<file path="src/rtl/sm83_int_ctrl.sv">
// -----------------------------------------------------------------------------
// sm83_int_ctrl
//   Interrupt controller for the SM83 core dispatch interface. Holds IF and IE,
//   latches peripheral requests into IF, raises int_pending_o (also the HALT
//   wake) and resolves the interrupt vector during the core's dispatch.
//
//   State table
//     IDLE     | waiting for dispatch_start_i
//     WAIT_SEL | dispatch in progress, waiting for dispatch_sel_i to resolve
//
//   Ports
//     clk_i, rst_n_i       clock, asynchronous active-low reset
//     addr_i, wdata_i      CPU bus address / write data
//     wr_i, rd_i           write strobe / read strobe
//     rdata_o              registered read data (0x00 outside IF/IE)
//     irq_req_i            peripheral request lines (bit 0 = VBlank, highest)
//     int_pending_o        |(IE & IF), independent of IME
//     dispatch_start_i     core begins interrupt dispatch
//     dispatch_sel_i       core vector-resolve cycle
//     dispatch_busy_o      high while in WAIT_SEL
//     vec_valid_o          one-cycle pulse, int_vector_o is valid
//     int_vector_o         resolved vector, held until the next resolve
//
//   Build option
//     INTC_REQ_EDGE_EN : requests set IF on rising edges of irq_req_i only.
//                        Undefined: irq_req_i is sampled as a level each cycle.
// -----------------------------------------------------------------------------
module sm83_int_ctrl #(
  parameter int          NUM_IRQ = 5,
  parameter logic [15:0] IF_ADDR = 16'hFF0F,
  parameter logic [15:0] IE_ADDR = 16'hFFFF
) (
  input  logic               clk_i,
  input  logic               rst_n_i,
  input  logic [15:0]        addr_i,
  input  logic [7:0]         wdata_i,
  input  logic               wr_i,
  input  logic               rd_i,
  output logic [7:0]         rdata_o,
  input  logic [NUM_IRQ-1:0] irq_req_i,
  output logic               int_pending_o,
  input  logic               dispatch_start_i,
  input  logic               dispatch_sel_i,
  output logic               dispatch_busy_o,
  output logic               vec_valid_o,
  output logic [15:0]        int_vector_o
);

  typedef enum logic {
    IDLE     = 1'b0,
    WAIT_SEL = 1'b1
  } state_e;

  state_e               state_q, state_d;
  logic [NUM_IRQ-1:0]   if_q, if_d;
  logic [7:0]           ie_q, ie_d;
  logic [7:0]           rdata_q, rdata_d;
  logic [15:0]          vec_q, vec_d;
  logic                 vec_valid_q, vec_valid_d;

  logic [NUM_IRQ-1:0]   req_set;
  logic [NUM_IRQ-1:0]   pend;
  logic [NUM_IRQ-1:0]   clr_mask;
  logic [2:0]           idx;
  logic [4:0]           if_pad;
  logic                 wr_if, wr_ie;

  assign wr_if = wr_i && (addr_i == IF_ADDR);
  assign wr_ie = wr_i && (addr_i == IE_ADDR);

`ifdef INTC_REQ_EDGE_EN
  logic [NUM_IRQ-1:0] irq_req_q;

  // History resets to 0, so a line already high at reset release is an edge.
  always_ff @(posedge clk_i or negedge rst_n_i) begin
    if (!rst_n_i) irq_req_q <= '0;
    else          irq_req_q <= irq_req_i;
  end

  assign req_set = irq_req_i & ~irq_req_q;
`else
  assign req_set = irq_req_i;
`endif

  // Pending set uses register values, so a same-cycle write cannot alter the
  // source being resolved; that is what lets a mid-dispatch IE/IF change
  // cancel (or redirect) the dispatch.
  assign pend          = ie_q[NUM_IRQ-1:0] & if_q;
  assign int_pending_o = |pend;

  always_comb begin
    idx = 3'd0;
    for (int i = NUM_IRQ - 1; i >= 0; i--) begin
      if (pend[i]) idx = 3'(i);
    end
  end

  always_comb begin
    if_pad              = 5'b0;
    if_pad[NUM_IRQ-1:0] = if_q;
  end

  always_comb begin
    state_d     = state_q;
    vec_d       = vec_q;
    vec_valid_d = 1'b0;
    clr_mask    = '0;
    case (state_q)
      IDLE: begin
        if (dispatch_start_i) state_d = WAIT_SEL;
      end
      WAIT_SEL: begin
        if (dispatch_sel_i) begin
          vec_valid_d = 1'b1;
          state_d     = IDLE;
          if (|pend) begin
            clr_mask = NUM_IRQ'(1) << idx;
            vec_d    = 16'h0040 + {10'd0, idx, 3'd0};
          end else begin
            vec_d    = 16'h0000;
          end
        end
      end
      default: state_d = IDLE;
    endcase
  end

  // Write first, then the dispatch clear, then requests on top: a request
  // always survives a same-cycle clear or write.
  always_comb begin
    if_d = wr_if ? wdata_i[NUM_IRQ-1:0] : if_q;
    if_d = (if_d & ~clr_mask) | req_set;
    ie_d = wr_ie ? wdata_i : ie_q;
  end

  always_comb begin
    rdata_d = rdata_q;
    if (rd_i) begin
      if (addr_i == IF_ADDR)      rdata_d = {3'b111, if_pad};
      else if (addr_i == IE_ADDR) rdata_d = ie_q;
      else                        rdata_d = 8'h00;
    end
  end

  always_ff @(posedge clk_i or negedge rst_n_i) begin
    if (!rst_n_i) begin
      state_q     <= IDLE;
      if_q        <= '0;
      ie_q        <= 8'h00;
      rdata_q     <= 8'h00;
      vec_q       <= 16'h0000;
      vec_valid_q <= 1'b0;
    end else begin
      state_q     <= state_d;
      if_q        <= if_d;
      ie_q        <= ie_d;
      rdata_q     <= rdata_d;
      vec_q       <= vec_d;
      vec_valid_q <= vec_valid_d;
    end
  end

  assign rdata_o         = rdata_q;
  assign dispatch_busy_o = (state_q == WAIT_SEL);
  assign vec_valid_o     = vec_valid_q;
  assign int_vector_o    = vec_q;

endmodule

</file>
<file path="config.mk">
export PLATFORM = asap7
export DESIGN_NAME = sm83_int_ctrl
export DESIGN_NICKNAME = d
export VERILOG_FILES = /design/src/rtl/sm83_int_ctrl.sv
export SDC_FILE = /design/constraint.sdc
export NUM_CORES = 1
export LEC_CHECK = 0
export ABC_AREA = 1
export BUFFER_PORTS_ARGS = -buffer_cell BUFx2_ASAP7_75t_R
export CAP_MARGIN = 20
export CORE_MARGIN = 1
export CORE_UTILIZATION = 45
export CORNER = TC
export CTS_BUF_LIST = BUFx16f_ASAP7_75t_R
export CTS_CLUSTER_DIAMETER = 50
export DETAILED_ROUTE_END_ITERATION = 7
export PLACE_DENSITY = 0.72
export SETUP_SLACK_MARGIN = 5.0
export SLEW_MARGIN = 10
export SYNTH_ARGS = -nofsm -noshare
export SYNTH_HDL_FRONTEND = slang
export SYNTH_SLANG_ARGS = --single-unit
</file>
<file path="constraint.sdc">
# times in ps, capacitances in fF
create_clock -name clk_i -period 270 [get_ports clk_i]
set_clock_uncertainty 10 [all_clocks]
set_input_delay 27 -clock clk_i [delete_from_list [all_inputs] [get_ports clk_i]]
set_output_delay 27 -clock clk_i [all_outputs]
set_load 1 [all_outputs]
</file>
==> results.py <==
metrics = {
    "run_status": {
        "status": "complete, no violations",
    },
    "sta": {
        "tightest_slew_ps": 119.7,
        "period_minus_slack_ps": 257.4,
        "fmax_mhz": 3885,
        "rsz0062_at_grt": "no",
        "setup_viol": 0,
        "fin_tns_setup_ps": 0,
        "relSlewSlack_pct": 62.60,
        "slew_viol_final": 0,
        "finalCritPeriodShare_pct": 95.34,
        "hold_violations": 0,
    },
    "die": {
        "fp.dieArea_um2": 93.55,
        "core_area_um2": 57.56,
        "dieHeight_um": 9.672,
        "num_rows": 28,
        "die_w_um": 9.672,
        "ioPinCount": 62,
        "start_util_pct": 46.02,
    },
    "clocking": {
        "clk_path_buf_depth": 2,
        "ctsHtreeMaxLevel": 1,
        "cts_made_buffers": 3,
        "root_buffer": "BUFx16f",
        "cts_resized": 0,
        "clkTransAtPathRegs_ps": 12,
        "cts_tree": "built",
        "clock_sinks": 27,
        "insertion_delay_ps": 37,
    },
    "place": {
        "hpwl_um": 370.5,
        "io_buffers": 49,
        "place_congestion": 0.5400,
    },
    "cells_and_area": {
        "mostFrequentLayoutCell": "BUFx2",
        "n_antenna_cell": 0,
        "finalNetCount": 309,
        "fill_cells": 358,
        "drive_gt1_share_pct": 36.63,
        "syn2layout_area_growth_pct": 26.25,
        "layout_common_cells": "BUFx2 (55), INVx1 (31), DFFASRHQNx1 (27), TIEHIx1 (27), OAI21x1 (20)",
        "final_core_util_pct": 58.11,
    },
    "power": {
        "power_mw": 0.2835,
        "powerDensity_nw_per_um2": 8476,
        "leakagePower_nw": 24.68,
        "ir_worst_vdd_mv": 4.738,
    },
    "drt": {
        "m3_length_um": 201,
        "post_drt_wl_per_cell_um": 1.310,
        "dr.pass1.iters": 2,
        "wl_m4_um": 43,
        "drtAntennaViolNets": 0,
        "drt-initial-drc-count": 20,
        "top_layer_used": "M5",
        "drc_errors": 0,
        "finalWirelength_um": 431,
        "vias_per_cell": 5.222,
        "vias": 1718,
        "m2Wirelength_um": 151,
    },
    "grt": {
        "grt_pass1_vias": 1732,
        "overflow": 0,
        "grt.total_usage_pct": 6.338,
        "grt_start_max_net_pins": 28,
        "grt_pass1_wl_um": 741,
    },
    "yosys": {
        "synthFlopType": "DFFASRHQNx1",
        "yosysWarnings": 1,
        "ys_types": 25,
        "syn_area_um2": 26.49,
        "netlist_instances": 190,
        "synth-async-reset-ratio_pct": 100.0,
        "yosysSeqAreaShare_pct": 38.64,
        "ys_seq_elements": 27,
        "avgSynthCellArea_um2": 0.1394,
    },
    "setup_path": {
        "crit_fanout": 3,
        "cp-start-kind": "register",
        "crit_end": "int_pending_o",
        "r2r_cells": 8,
        "reg2reg_from": "ie_q[0]",
        "worstPathRequired_ps": 233,
        "critPathKind": "register to output pin",
        "startpoint": "ie_q[2]",
        "arrival_ps": 220,
        "ff2ff_setup_slack_ps": 40,
        "r2r_end": "if_pad[3]",
        "cp-end-kind": "output pin",
    },
    "hold_path": {
        "hold_class": "primary input to register",
    },
    "run": {
        "drv_cap": 0,
    },
}
[power breakdown]
group	switching [mW]	total [mW]	internal [mW]
Sequential	0.00381	0.106	0.102
Combinational	0.0324	0.0570	0.0246
Clock	0.0426	0.121	0.0781
[cells by family after synthesis]
logic type             synth area share, %
AOI/OAI and AO/OA                    15.96
other                               0.3302
buffers and inverters                11.67
DFF                                  38.64
and+or+nand+nor                      33.41
[cell usage after synthesis (all sizes together) (3+ instances only)]
master / n / area (µm²)
INV: 33 / 1.502
NOR2: 25 / 2.537
DFFASRHQN: 27 / 10.24
AOI21: 5 / 0.5832
BUF: 16 / 1.589
OR3: 5 / 0.4374
NAND2: 24 / 2.683
AOI22: 3 / 0.4374
AO21: 3 / 0.2624
NAND3: 9 / 1.837
AND2: 10 / 1.079
OA21: 6 / 0.6124
OAI21: 20 / 2.333
[cell type report]
type | instances | area (µm²) | area share [%]
Clock buffer | 3 | 0.9623 | 2.877
Clock inverter | 1 | 0.05832 | 0.1744
Inverter | 33 | 1.502 | 4.490
Multi-Input combinational cell | 112 | 13.08 | 39.10
Sequential cell | 27 | 10.24 | 30.60
Tap cell | 56 | 1.633 | 4.882
Tie cell | 39 | 1.706 | 5.100
Timing Repair Buffer | 58 | 4.272 | 12.77
[timing repair]
item / CTS / global route
setup buffers: 1 / 0
hold buffers: 6 / 0
endpoints found under the setup margin: 1 / 0
endpoints found under the hold margin: 8 / 0
[state kept, by name (all words and copies together), names as in the netlist]
register,count
dispatch_busy_o,1
if_pad,5
ie_q,8
int_vector_o,4
vec_valid_o,1
rdata_o,8
[worst min-delay path by stage]
| stage | start | to | cells past startpoint |
|---|---|---|---|
| floorplan | rst_n_i | dispatch_busy_o | 0 |
| global placement | irq_req_i[0] | if_pad[0] | 3 |
| detailed placement | irq_req_i[3] | if_pad[3] | 3 |
| CTS | dispatch_start_i | dispatch_busy_o | 2 |
| global route | dispatch_start_i | dispatch_busy_o | 2 |
| finish | dispatch_start_i | dispatch_busy_o | 2 |
[through the flow]
step,hold slack (ps),setup WS (ps),instances,area [µm²]
after CTS,3.294,12.56,329,33.45
after global placement,37.31,38.18,318,31.90
after floorplan,-4.163,44.64,227,28.11
final,3.721,12.58,329,33.45
after detailed placement,37.64,32.40,318,31.90
after global routing,2.983,5.801,329,33.45
[critical path: stages, from the launching register on]
cell and delay [ps]:
DFFASRHQNx1 70, NOR2x1 24, NOR2x1 24, AND2x2 29
NAND2x1 13, BUFx2 22
[routing by layer]
| metal | global-route usage, % | vias to the layer above |
|---|---|---|
| M7 | 0 | - |
| M6 | 0 | 0 |
| M5 | 3.476 | 0 |
| M4 | 2.523 | 34 |
| M3 | 11.84 | 97 |
| M2 | 13.42 | 888 |
| M1 | - | 699 |
(Power assumes the default switching activity.)
